===== src/rtl/oled_pkg.sv =====
// Shared definitions for the OLED message sequencer: state encoding and
// display geometry constants.
package oled_pkg;

  localparam int unsigned ROWS          = 4;
  localparam int unsigned CHARS_DEFAULT = 12;
  localparam logic [7:0]  ASCII_SPACE   = 8'h20;

  typedef enum logic [2:0] {
    StIdle,
    StLoad,
    StSend,
    StWait,
    StNext,
    StFdone
  } state_e;

endpackage


===== src/rtl/oled_wdog.sv =====
// Character-done watchdog: counts enabled cycles and pulses expire on the
// TIMEOUT-th one; clr restarts the count.
module oled_wdog #(
  parameter int unsigned TIMEOUT = 1000000
) (
  input  logic clk,
  input  logic rst,
  input  logic clr,
  input  logic en,
  output logic expire
);

  localparam int unsigned CntW = ($clog2(TIMEOUT) > 0) ? $clog2(TIMEOUT) : 1;

  logic [CntW-1:0] cnt;

  assign expire = en && (cnt == CntW'(TIMEOUT - 1));

  always_ff @(posedge clk or negedge rst) begin
    if (!rst) begin
      cnt <= '0;
    end else if (clr) begin
      cnt <= '0;
    end else if (en && !expire) begin
      cnt <= cnt + CntW'(1);
    end
  end

endmodule


===== src/rtl/oled_msg_sequencer.sv =====
// Streams four snapshotted message lines to the OLED character writer, one
// character per strobe, paced by char_done with a watchdog fallback.
module oled_msg_sequencer
  import oled_pkg::*;
#(
  parameter int unsigned CHARS   = CHARS_DEFAULT,
  parameter int unsigned WIDTH   = CHARS * 8,
  parameter int unsigned TIMEOUT = 1000000
) (
  input  logic                     clk,
  input  logic                     rst,
  input  logic                     refresh_req,
  input  logic                     disp_en,
  input  logic [WIDTH-1:0]         soda_price,
  input  logic [WIDTH-1:0]         coin_val,
  input  logic [WIDTH-1:0]         coins_tot,
  input  logic [WIDTH-1:0]         disp,
  input  logic                     char_done,
  output logic [7:0]               char_data,
  output logic [1:0]               char_row,
  output logic [$clog2(CHARS)-1:0] char_col,
  output logic                     char_wr,
  output logic                     busy,
  output logic                     frame_done,
  output logic                     timeout_err
);

  localparam int unsigned ColW = $clog2(CHARS);

  state_e                  state;
  logic                    pending;
  logic [ROWS*WIDTH-1:0]   snap;
  logic [WIDTH-1:0]        line3;
  logic                    last_col;
  logic                    last_row;
  logic [1:0]              row_nx;
  logic [ColW-1:0]         col_nx;
  logic                    wd_en;
  logic                    wd_expire;

  // Line 0 occupies the top of the snapshot; char 0 is the top byte of a line.
  function automatic logic [7:0] sel_byte(input logic [ROWS*WIDTH-1:0] s,
                                          input logic [1:0] r,
                                          input logic [ColW-1:0] c);
    return 8'(s >> ((ROWS * WIDTH - 8) - (32'(r) * WIDTH + 32'(c) * 8)));
  endfunction

  assign line3 = disp_en ? disp : {CHARS{ASCII_SPACE}};
  assign wd_en = (state == StWait);

  always_comb begin
    last_col = (char_col == ColW'(CHARS - 1));
    last_row = (char_row == 2'(ROWS - 1));
    row_nx   = char_row;
    col_nx   = char_col + ColW'(1);
    if (last_col) begin
      col_nx = '0;
      row_nx = char_row + 2'd1;
    end
  end

  oled_wdog #(
    .TIMEOUT (TIMEOUT)
  ) u_wdog (
    .clk    (clk),
    .rst    (rst),
    .clr    (!wd_en),
    .en     (wd_en),
    .expire (wd_expire)
  );

  always_ff @(posedge clk or negedge rst) begin
    if (!rst) begin
      state       <= StIdle;
      pending     <= 1'b0;
      snap        <= '0;
      char_data   <= '0;
      char_row    <= '0;
      char_col    <= '0;
      char_wr     <= 1'b0;
      busy        <= 1'b0;
      frame_done  <= 1'b0;
      timeout_err <= 1'b0;
    end else begin
      // Requests during a frame collapse into one redraw after it.
      if (state != StIdle && refresh_req) pending <= 1'b1;
      unique case (state)
        StIdle: begin
          if (refresh_req || pending) begin
            pending <= 1'b0;
            busy    <= 1'b1;
            state   <= StLoad;
          end
        end
        StLoad: begin
          snap      <= {soda_price, coin_val, coins_tot, line3};
          char_data <= soda_price[WIDTH-1 -: 8];
          char_row  <= '0;
          char_col  <= '0;
          char_wr   <= 1'b1;
          state     <= StSend;
        end
        StSend: begin
          char_wr <= 1'b0;
          state   <= StWait;
        end
        StWait: begin
          if (char_done) begin
            state <= StNext;
          end else if (wd_expire) begin
            timeout_err <= 1'b1;
            state       <= StNext;
          end
        end
        StNext: begin
          if (last_row && last_col) begin
            frame_done <= 1'b1;
            state      <= StFdone;
          end else begin
            char_row  <= row_nx;
            char_col  <= col_nx;
            char_data <= sel_byte(snap, row_nx, col_nx);
            char_wr   <= 1'b1;
            state     <= StSend;
          end
        end
        StFdone: begin
          frame_done <= 1'b0;
          busy       <= 1'b0;
          state      <= StIdle;
        end
        default: state <= StIdle;
      endcase
    end
  end

endmodule

===== config.mk =====
export PLATFORM = asap7
export DESIGN_NAME = oled_msg_sequencer
export DESIGN_NICKNAME = d
export VERILOG_FILES = /design/src/rtl/oled_pkg.sv /design/src/rtl/oled_wdog.sv /design/src/rtl/oled_msg_sequencer.sv
export SDC_FILE = /design/constraint.sdc
export NUM_CORES = 1
export LEC_CHECK = 0
export BUFFER_PORTS_ARGS = -buffer_cell BUFx3_ASAP7_75t_R
export CELL_PAD_IN_SITES_DETAIL_PLACEMENT = 1
export CELL_PAD_IN_SITES_GLOBAL_PLACEMENT = 1
export CORE_MARGIN = 1
export CORE_UTILIZATION = 50
export CORNER = TC
export CTS_CLUSTER_SIZE = 40
export DETAILED_ROUTE_END_ITERATION = 10
export PLACE_DENSITY = 0.89
export SLEW_MARGIN = 40
export SYNTH_ARGS = -nofsm -noshare
export SYNTH_HDL_FRONTEND = slang
export SYNTH_SLANG_ARGS = --single-unit

===== constraint.sdc =====
# times in ps, capacitances in fF
create_clock -name clk -period 1290 [get_ports clk]
set_input_delay 64.5 -clock clk [delete_from_list [all_inputs] [get_ports clk]]
set_output_delay 64.5 -clock clk [all_outputs]
set_load 5 [all_outputs]

==> flow_summary.toml, run 1 <==
[status]
status = "finished, violations left"
violations = "negative hold slack"

[cells_and_area]
utilization = 0.6679
fin_nets = 3928
fillCellCount = 5020
mostFrequentLayoutCell = "BUFx2"
n_antenna_cell = 0
drive_above_1_share = 0.3848
area_growth_pct = 31.71
layout_common_cells = "BUFx2, AO21x1, DFFASRHQNx1, TIEHIx1, BUFx3"

[yosys]
synth_seq_cells = 426
synth_top_area_frac = 0.4902
synth_cell_types = 37
synth_top_area_cell = "DFFASRHQNx1"
syn_avg_cell_area_um2 = 0.1398
yosysSeqAreaShare = 0.4902
synthTopCellsByArea = "DFFASRHQNx1, AO21x1, OA211x2"
synthCells = 2357
netlist_area_um2 = 329.4
synth_warnings = 1

[worst_setup_path]
critPathKind = "reg -> out"
end_kind = "output port"
critPathMaxStageDelay_ps = 72
cpMostUsedCell = "BUFx24"
critPathMaxFanout = 68
r2r_cells = 9
cp_num_cells = 6
critPathTopFamily = "buffers and inverters"
critPathLaunchType = "flop"
crit_arrival_ps = 518
path_cells = "BUFx10 > BUFx24 > BUFx24 > INVx3 > BUFx16f > BUFx3"
cp_slowest_cell = "INVx3"
crit_buf_inv = 6
worstPathRequired_ps = 1226

[timing]
finalSetupViolations = 0
timing.fmax_mhz = 1717
rsz0062_at_grt = "false"
finalHoldViolCount = 4
finClkSkew_ps = 14.25
slew_headroom = 0.3180
worstMarginPinSlew_ps = 218.2
drv_slew = 0
fin_setup_tns_ps = 0
fin_crit_sh = 0.4514
hold_ws_ps = -2.788
fin_crit_ps = 582.3

[global_route]
grt_pass1_vias = 26940
grt_use_total = 0.1802
grt_start_max_net_pins = 167
grt_overflow = 0
grt_first_pass_wirelength_mm = 17.00

[worst_hold_path]
holdPathStages = 3
worstHoldPathType = "in -> reg"

[detailed_routing]
wl_m4_mm = 1.810
drt_first_pass_iters = 4
ant_nets = 0
dr.first_iter.drc_count = 1041
post_drt_wl_per_cell_um = 3.334
routed_wl_mm = 12.64
drc_errors = 0
wl_m2_mm = 3.512
num_vias = 29920
wl_m3_mm = 6.586
vias_per_cell = 7.892

[floorplanning]
die_h_um = 27.67
start_util = 0.5071
io_pins = 407
num_rows = 94
die_x_um = 27.67
die-area_um2 = 765.5
core_area_um2 = 649.6

[place]
place.gp.congestion = 0.6369
hpwl_mm = 7.467
portBuffers = 406

[clock_network]
clkLatencyLatePin_ps = 103
cts_made_buffers = 24
cts-resized-gates = 0
h-tree-depth = 1
postCtsSetupBuffers = 0
clock_path_buffers = 3
cts_tree = "built"
path_clk_slew_ps = 32
cts-root-buf = "BUFx8"
cts_sinks = 426

[pwr]
p_leak_nw = 329.9
vdd_ir_drop_max_mv = 2.095
power_density_nw_per_um2 = 5090

[run]
drv_cap = 0
-- worst register-to-register path: stages (launching register included) --
cell and delay (ps):
DFFASRHQNx1 80, BUFx4f 40, BUFx3 40, OR2x2 43, OR3x1 38, AO21x1 65, NAND2x1 113, AO211x2 66
OA31x2 30, AO221x1 33
-- repair_timing --
action	CTS	global route
hold buffers	381	78
hold endpoints to repair	397	78
setup endpoints to repair	0	0
-- worst paths after layout --
check | startpoint | to | slack (ps)
max reg2reg | char_col[0]$_DFFE_PN0P_ | char_data[0]$_DFFE_PN0P_ | 727
min in group asynchronous | rst | frame_done$_DFFE_PN0P_ | 17
max in group asynchronous | rst | snap[268]$_DFFE_PN0P_ | 972
min reg2reg | snap[381]$_DFFE_PN0P_ | snap[381]$_DFFE_PN0P_ | 60
min | soda_price[69] | snap[357]$_DFFE_PN0P_ | -3
max | char_col[1]$_DFFE_PN0P_ | char_col[1] | 708
-- cells in the mapped netlist, drive strengths merged --
cell type and instances:
AO31 1, OR5 3, AOI211 4, OA31 6, OR2 40, OA211 168
AOI221 1, OA33 1, OR3 48, OR4 33, TIEHI 1, DFFASRHQN 426
OA21 47, BUF 184, INV 245, OAI21 40, OA22 2, NOR3 2
AOI22 2, AO21 438, OAI22 1, XOR2 5, AO221 19, AND3 107
AND4 16, AND2 131, NAND2 166, AOI21 8, AO211 6, AO32 5
NAND3 2, NOR2 198, AND5 1
-- through the flow --
step / hold WS (ps) / instance area, um2 / total power (W) / instances / worst slack, ps
finish: -2.788 / 433.9 / 0.002208 / 3791 / 707.7
global route: -5.466 / 433.9 / 0.002247 / 3791 / 707.2
CTS: 0.02486 / 422.3 / 0.002093 / 3697 / 681.5
detailed placement: 59.58 / 384.7 / 0.001781 / 3274 / 688.9
global placement: 59.17 / 379.1 / 0.001736 / 3255 / 633.0
floorplan: 43.34 / 348.0 / 0.001575 / 2782 / 864.0
-- routing by layer --
layer  global-route usage  up-vias  part of all wire
M2                 0.3798    16370              0.28
M7                      0        -            0.0017
M5                0.05239       15             0.055
M3                 0.3927     3207              0.52
M4                0.05476      469              0.14
M1                      -     9854                 -
M6                      0        6            0.0012
-- sequential cells by signal (all words and copies together), names as in the netlist --
register / flops
busy: 1
char_col: 4
char_data: 8
char_row: 2
char_wr: 1
frame_done: 1
pending: 1
snap: 384
state: 3
timeout_err: 1
u_wdog.cnt: 20
-- where the power goes --
group          switching (W)  leakage (nW)  internal [W]  total (W)
Clock               0.000146          15.0      0.000155   0.000301
Sequential          0.000131          70.9      0.000634   0.000765
Combinational       0.000600           244      0.000542    0.00114
Total               0.000877           330       0.00133    0.00221
-- final cells by class --
type	instances	area, um2	share of cell area
Clock buffer	38	9.521	0.02194
Clock inverter	4	0.3499	0.0008065
Inverter	245	10.80	0.02490
Sequential cell	426	161.5	0.3722
Timing Repair Buffer	915	82.48	0.1901
Multi-Input combinational cell	1501	143.7	0.3313
Tap cell	236	6.882	0.01586
Tie cell	426	18.63	0.04294
-- cell families after synthesis --
kind of cell / count (synthesis) / share of synthesized area
AO/OA/AOI/OAI: 749 / 0.2319
buffers and inverters: 429 / 0.07334
AND/OR/NAND/NOR: 747 / 0.2020
flip-flops: 426 / 0.4902
other: 1 / 0.0001328
XOR/XNOR: 5 / 0.002434
No activity file was read; power rests on OpenSTA's default activity.
==> run 2: changes to the inputs <==
--- a/config.mk
+++ b/config.mk
@@ -5,15 +5,16 @@
 export SDC_FILE = /design/constraint.sdc
 export NUM_CORES = 1
 export LEC_CHECK = 0
+export ABC_AREA = 1
 export BUFFER_PORTS_ARGS = -buffer_cell BUFx3_ASAP7_75t_R
 export CELL_PAD_IN_SITES_DETAIL_PLACEMENT = 1
 export CELL_PAD_IN_SITES_GLOBAL_PLACEMENT = 1
 export CORE_MARGIN = 1
-export CORE_UTILIZATION = 50
+export CORE_UTILIZATION = 42
 export CORNER = TC
 export CTS_CLUSTER_SIZE = 40
 export DETAILED_ROUTE_END_ITERATION = 10
-export PLACE_DENSITY = 0.89
+export PLACE_DENSITY = 0.8
 export SLEW_MARGIN = 40
 export SYNTH_ARGS = -nofsm -noshare
 export SYNTH_HDL_FRONTEND = slang
==> constraint.sdc (replaced) <==
# times in ps, capacitances in fF
create_clock -name clk -period 480 [get_ports clk]
set_input_delay 24 -clock clk [delete_from_list [all_inputs] [get_ports clk]]
set_output_delay 24 -clock clk [all_outputs]
set_load 5 [all_outputs]
==> run 2 against run 1 <==
Net effect:
- the flow finishes with violations (negative setup slack)
- via count is 15% higher
- core utilization fell by 1.9 points
- non-clock buffer count rose by 946
- global-route usage down 3.8 points
- critical endpoint is now char_data[2]$_DFFE_PN0P_
- largest power group unchanged
==> flow_summary.toml, run 2 <==
[status]
status = "finished, violations left"
violations = "negative setup slack"

[detailed_routing]
ant_nets = 0
post_drt_wl_per_cell_um = 3.108
routed_wl_mm = 14.52
dr.first_iter.drc_count = 1024
drt_first_pass_iters = 4
num_vias = 34390
vias_per_cell = 7.361
drc_errors = 0

[worst_setup_path]
worstPathRequired_ps = 557
critPathMaxFanout = 56
reg2reg_to = "char_data[2]$_DFFE_PN0P_"
rr_startpoint = "char_col[0]$_DFFE_PN0P_"
end_kind = "flop"
r2r_cells = 12
crit_arrival_ps = 564
critPathKind = "reg -> reg"
r2r_slack_ps = -7
critPathLaunchType = "flop"

[worst_hold_path]
hp-start = "coins_tot[45]"
worstHoldPathType = "in -> reg"
holdPathStages = 5
min_to = "snap[141]$_DFFE_PN0P_"

[yosys]
synth_top_area_cell = "DFFASRHQNx1"
synthCells = 2264
synth-simple-area-share = 0.1785
syn_avg_cell_area_um2 = 0.1443
synth_cell_types = 34
synth_top_area_frac = 0.4944
synth_warnings = 1
synth-xor-area-share = 0.003928
synthTopCellsByArea = "DFFASRHQNx1, AO21x1, NOR2x1"
yosysSeqAreaShare = 0.4944
synth_commonest_cells = "AO21x1, DFFASRHQNx1, NOR2x1, INVx1, BUFx2"
synthFlopType = "DFFASRHQNx1"
synthAdderAreaFrac = 0
synth_seq_cells = 426
netlist_area_um2 = 326.7
synth-compound-area-share = 0.2533
synthArstFlopShare = 1.000
synth_comb_area_leader = "compound AO/OA/AOI/OAI gates"
synth_most_common_cell = "AO21x1"

[floorplanning]
die_h_um = 29.89
num_rows = 102
start_util = 0.4265
die_x_um = 29.89
core_area_um2 = 765.9
io_pins = 407
die-area_um2 = 893.3

[clock_network]
clkLatencyLatePin_ps = 102
path_clk_slew_ps = 23
cts_made_buffers = 25
clock_path_buffers = 3
cts_sinks = 426
cts-root-buf = "BUFx8"
postCtsSetupBuffers = 0
h-tree-depth = 1
cts_tree = "built"

[cells_and_area]
layout_common_cells = "BUFx2, AO21x1, DFFASRHQNx1, TIEHIx1, BUFx3"
drive_above_1_share = 0.4635
utilization = 0.6491
mostFrequentLayoutCell = "BUFx2"
largest_reg_flops = 384
reg_top3 = "snap (384), u_wdog.cnt (20), char_data (8)"
fin_nets = 4788
n_antenna_cell = 0
area_growth_pct = 52.19
largest-register = "snap"
fin_area_um2 = 497.1
fillCellCount = 6181

[global_route]
grt_first_pass_wirelength_mm = 16.05
grt_pass1_vias = 26990
grt_start_max_net_pins = 160
grt_overflow = 0
grt_use_total = 0.1425

[timing]
fin_crit_ps = 487.3
finClkSkew_ps = 11.54
finalSetupViolations = 5
finalHoldViolCount = 0
timing.fmax_mhz = 2052
drv_slew = 0
layout_setup_ws_ps = -7.284
slew_headroom = 0.1473
fin_setup_tns_ps = -21.19
worstMarginPinSlew_ps = 272.9
fin_crit_sh = 1.015

[place]
portBuffers = 406
placed_area_um2 = 380.6
post-place-ws_ps = 22.63
place.gp.congestion = 0.5869
hpwl_mm = 6.788

[pwr]
vdd_ir_drop_max_mv = 7.232
power_density_nw_per_um2 = 13340
p_leak_nw = 379.0
p_total_w = 0.006630

[run]
drv_cap = 0
[run 2: cell count changes in the layout (fill, tap and decap cells not counted), moves of 59 or more]
cell	previous run	this run
AOI22x1	2	102
AND2x2	130	49
BUFx2	464	1404
NAND2x1	166	97
NOR2x1	198	314
AND3x1	107	166
OA211x2	168	5
[run 2: cell families after synthesis]
kind of cell,Yosys count
and+or+nand+nor,656
AOI/OAI and AO/OA,779
xor gates and xnor gates,8
DFF,426
buffers and inverters,394
other,1
[run 2: layout make-up]
cell class	count	area [um2]	area share
clock buffer	31	8.354	0.01680
clock inverter	13	1.720	0.003461
inverter	216	9.696	0.01950
multi-input combinational	1443	142.3	0.2863
sequential	426	161.5	0.3248
tap	256	7.465	0.01502
tie	426	18.63	0.03748
timing repair buffer	1861	147.4	0.2966
[run 2: worst max path at each step]
stage	start	endpoint	slack, ps	cells after the start
finish	char_col[0]$_DFFE_PN0P_	char_data[2]$_DFFE_PN0P_	-7	12
CTS	char_col[2]$_DFFE_PN0P_	char_data[3]$_DFFE_PN0P_	23	14
global route	char_col[0]$_DFFE_PN0P_	char_data[4]$_DFFE_PN0P_	-7	12
floorplan	char_col[2]$_DFFE_PN0P_	char_data[1]$_DFFE_PN0P_	46	14
global placement	char_col[2]$_DFFE_PN0P_	char_data[3]$_DFFE_PN0P_	43	14
detailed placement	char_col[2]$_DFFE_PN0P_	char_data[3]$_DFFE_PN0P_	23	14
[run 2: critical path, cell delays in order (launching register included)]
cell	delay [ps]
DFFASRHQNx1	74
BUFx3	45
INVx4	15
BUFx6f	32
AOI22x1	60
AO221x1	41
NOR2x1	13
AO21x1	25
AOI21x1	14
NAND2x1	16
AOI21x1	17
NOR2x1	15
OAI21x1	14
[run 2: repair_timing]
| action | CTS | global route |
|---|---|---|
| setup endpoints to repair | 0 | 0 |
| hold buffers | 653 | 749 |
| hold endpoints to repair | 476 | 391 |
[run 2: power by group]
part	switching, W	leakage (nW)	internal (W)
combinational	0.00197	293	0.00180
sequential	0.000392	71.2	0.00167
clock	0.000419	14.6	0.000381
total	0.00278	379	0.00385
[run 2: stage by stage]
| step | hold slack (ps) | std cells |
|---|---|---|
| detailed placement | 33.94 | 3215 |
| CTS | -53.43 | 3912 |
| global route | 0.1891 | 4672 |
| global placement | 34.67 | 3215 |
| floorplan | 2.837 | 2689 |
| finish | 3.327 | 4672 |
[run 2: layer usage]
layer,share of wire,track usage,up-vias,wire (um)
M7,0,0,-,0
M6,0,0,0,0
M5,0.061,0.03405,2,879
M4,0.12,0.03429,594,1691
M3,0.55,0.3088,3447,7919
M2,0.28,0.3169,18870,4028
M1,-,-,11480,-
==> run 3: changes to the inputs <==
--- a/config.mk
+++ b/config.mk
@@ -8,9 +8,9 @@
 export ABC_AREA = 1
 export BUFFER_PORTS_ARGS = -buffer_cell BUFx3_ASAP7_75t_R
 export CELL_PAD_IN_SITES_DETAIL_PLACEMENT = 1
-export CELL_PAD_IN_SITES_GLOBAL_PLACEMENT = 1
+export CELL_PAD_IN_SITES_GLOBAL_PLACEMENT = 2
 export CORE_MARGIN = 1
-export CORE_UTILIZATION = 42
+export CORE_UTILIZATION = 35
 export CORNER = TC
 export CTS_CLUSTER_SIZE = 40
 export DETAILED_ROUTE_END_ITERATION = 10
==> run 3 against run 2 <==
Net effect:
- the run still ends with negative setup slack unresolved
- routed wire length fell by 11%
- sequential power is essentially flat
- die area is 19% higher
- largest cell class unchanged
- critical path type unchanged
- largest power group unchanged
==> flow_summary.toml, run 3 (synthesized netlist as in run 2, its figures left out) <==
[status]
status = "finished, violations left"
violations = "negative setup slack"

[global_route]
grt_pass1_vias = 26910
grt_use_total = 0.1184
busiest_layer = "M2"
grt_use_m3 = 0.2502
grt_first_pass_wirelength_mm = 15.87
grt_start_max_net_pins = 167
grt_overflow = 0
grtUsagem4 = 0.02733
m2_usage = 0.2730

[clock_network]
clock_path_buffers = 3
cts_sinks = 426
cts-root-buf = "BUFx8"
h-tree-depth = 1
path_clk_slew_ps = 19
postCtsSetupBuffers = 0
cts_made_buffers = 26
cts_tree = "built"
clkLatencyLatePin_ps = 104

[pwr]
vdd_ir_drop_max_mv = 5.265
p_leak_nw = 385.9
power_density_nw_per_um2 = 13230

[floorplanning]
die_h_um = 32.55
io_pins = 407
die-area_um2 = 1060
core_area_um2 = 922.6
start_util = 0.3541
num_rows = 112
die_x_um = 32.55

[timing]
finalSetupViolations = 8
slew_headroom = 0.2334
drv_slew = 0
layout_setup_ws_ps = -3.054
timing.fmax_mhz = 2070
fin_crit_sh = 1.006
finClkSkew_ps = 13.00
worstMarginPinSlew_ps = 245.3
finalHoldViolCount = 0
fin_crit_ps = 483.1

[worst_setup_path]
crit_end = "snap[147]$_DFFE_PN0P_"
worstPathRequired_ps = 573
worstSetupStartpoint = "state[2]$_DFFE_PN0P_"
end_kind = "flop"
crit_arrival_ps = 576
rr_startpoint = "state[2]$_DFFE_PN0P_"
r2r_slack_ps = -3
reg2reg_to = "snap[147]$_DFFE_PN0P_"
critPathLaunchType = "flop"
critPathKind = "reg -> reg"
critPathMaxFanout = 98
r2r_cells = 6

[place]
place.gp.congestion = 0.5725
dp.cells = 3239
placed_area_um2 = 381.7
hpwl_mm = 7.086
portBuffers = 406

[detailed_routing]
dr.first_iter.drc_count = 760
drt_first_pass_iters = 5
ant_nets = 0
num_vias = 32530
routed_wl_mm = 12.90
vias_per_cell = 6.891
drc_errors = 0
post_drt_wl_per_cell_um = 2.732

[run]
drv_cap = 0

[cells_and_area]
drive_above_1_share = 0.4665
fin_nets = 4808
reg_top3 = "snap (384), u_wdog.cnt (20), char_data (8)"
stdcell_count = 4720
layout_common_cells = "BUFx2, AO21x1, DFFASRHQNx1, TIEHIx1, BUFx3"
fin_area_um2 = 501.6
largest-register = "snap"
mostFrequentLayoutCell = "BUFx2"
n_antenna_cell = 0
largest_reg_flops = 384
area_growth_pct = 53.54

[worst_hold_path]
worstHoldPathType = "in -> reg"
run 3: cell types whose count changed in the layout (fill, tap and decap cells not counted), sizes merged:
cell     delta
CKINVDC     -1
INV         -1
BUF        +25
run 3: metal layers:
metal / wire, um / up-vias
M3: 6876 / 2352
M1: - / 11520
M5: 525 / 4
M4: 1237 / 415
M7: 10 / -
M6: 1 / 4
M2: 4245 / 18230
run 3: metrics by stage:
| stage | utilization | worst slack (ps) | hold slack, ps | total power (W) | TNS (ps) |
|---|---|---|---|---|---|
| floorplan | - | 46.03 | 2.837 | 0.004345 | 0 |
| global placement | 0.4137 | 34.73 | 47.16 | 0.004833 | 0 |
| detailed placement | 0.4137 | 25.40 | 47.36 | 0.004862 | 0 |
| CTS | 0.4781 | 24.69 | -57.16 | 0.006186 | 0 |
| global route | 0.5436 | -7.258 | 0.3180 | 0.006829 | -39.46 |
| finish | 0.5436 | -3.054 | 3.156 | 0.006634 | -11.93 |
run 3: final cells by class:
class | instances | area, um2
timing repair buffer | 1880 | 149.8
inverter | 216 | 9.696
multi-input combinational | 1443 | 142.4
tie | 426 | 18.63
fill | 6776 | 421.1
clock inverter | 11 | 1.254
sequential | 426 | 161.5
tap | 281 | 8.194
clock buffer | 37 | 10.13
run 3: what timing repair did:
action                                 in CTS  in global routing
hold buffers                              658                763
endpoints found under the hold margin     535                404
setup endpoints to repair                   0                  3
run 3: worst min-delay path by stage:
| stage | to | depth (start not counted) | slack [ps] | startpoint |
|---|---|---|---|---|
| 2_1_floorplan | busy$_DFFE_PN0P_ | 0 | 3 | rst |
| 3_3_place_gp | snap[196]$_DFFE_PN0P_ | 2 | 47 | coin_val[4] |
| 3_5_place_dp | snap[196]$_DFFE_PN0P_ | 2 | 47 | coin_val[4] |
| 4_1_cts | snap[309]$_DFFE_PN0P_ | 2 | -57 | soda_price[21] |
| 5_1_grt | snap[24]$_DFFE_PN0P_ | 4 | 0.3 | disp_en |
| 6_report | snap[7]$_DFFE_PN0P_ | 4 | 3 | disp_en |
run 3: worst max-delay path, stage by stage, from the launching register on:
cell and delay [ps]:
DFFASRHQNx1 93, AND3x2 82, BUFx24 50, BUFx24 56
NOR2x1 33, AO21x1 29, BUFx2 22
run 3: where the power goes:
part	switching [W]	total [W]	leakage, nW	internal, W
logic	0.00188	0.00373	298	0.00185
registers	0.000363	0.00204	71.2	0.00167
clock network	0.000412	0.000868	17.1	0.000457
total	0.00265	0.00663	386	0.00398
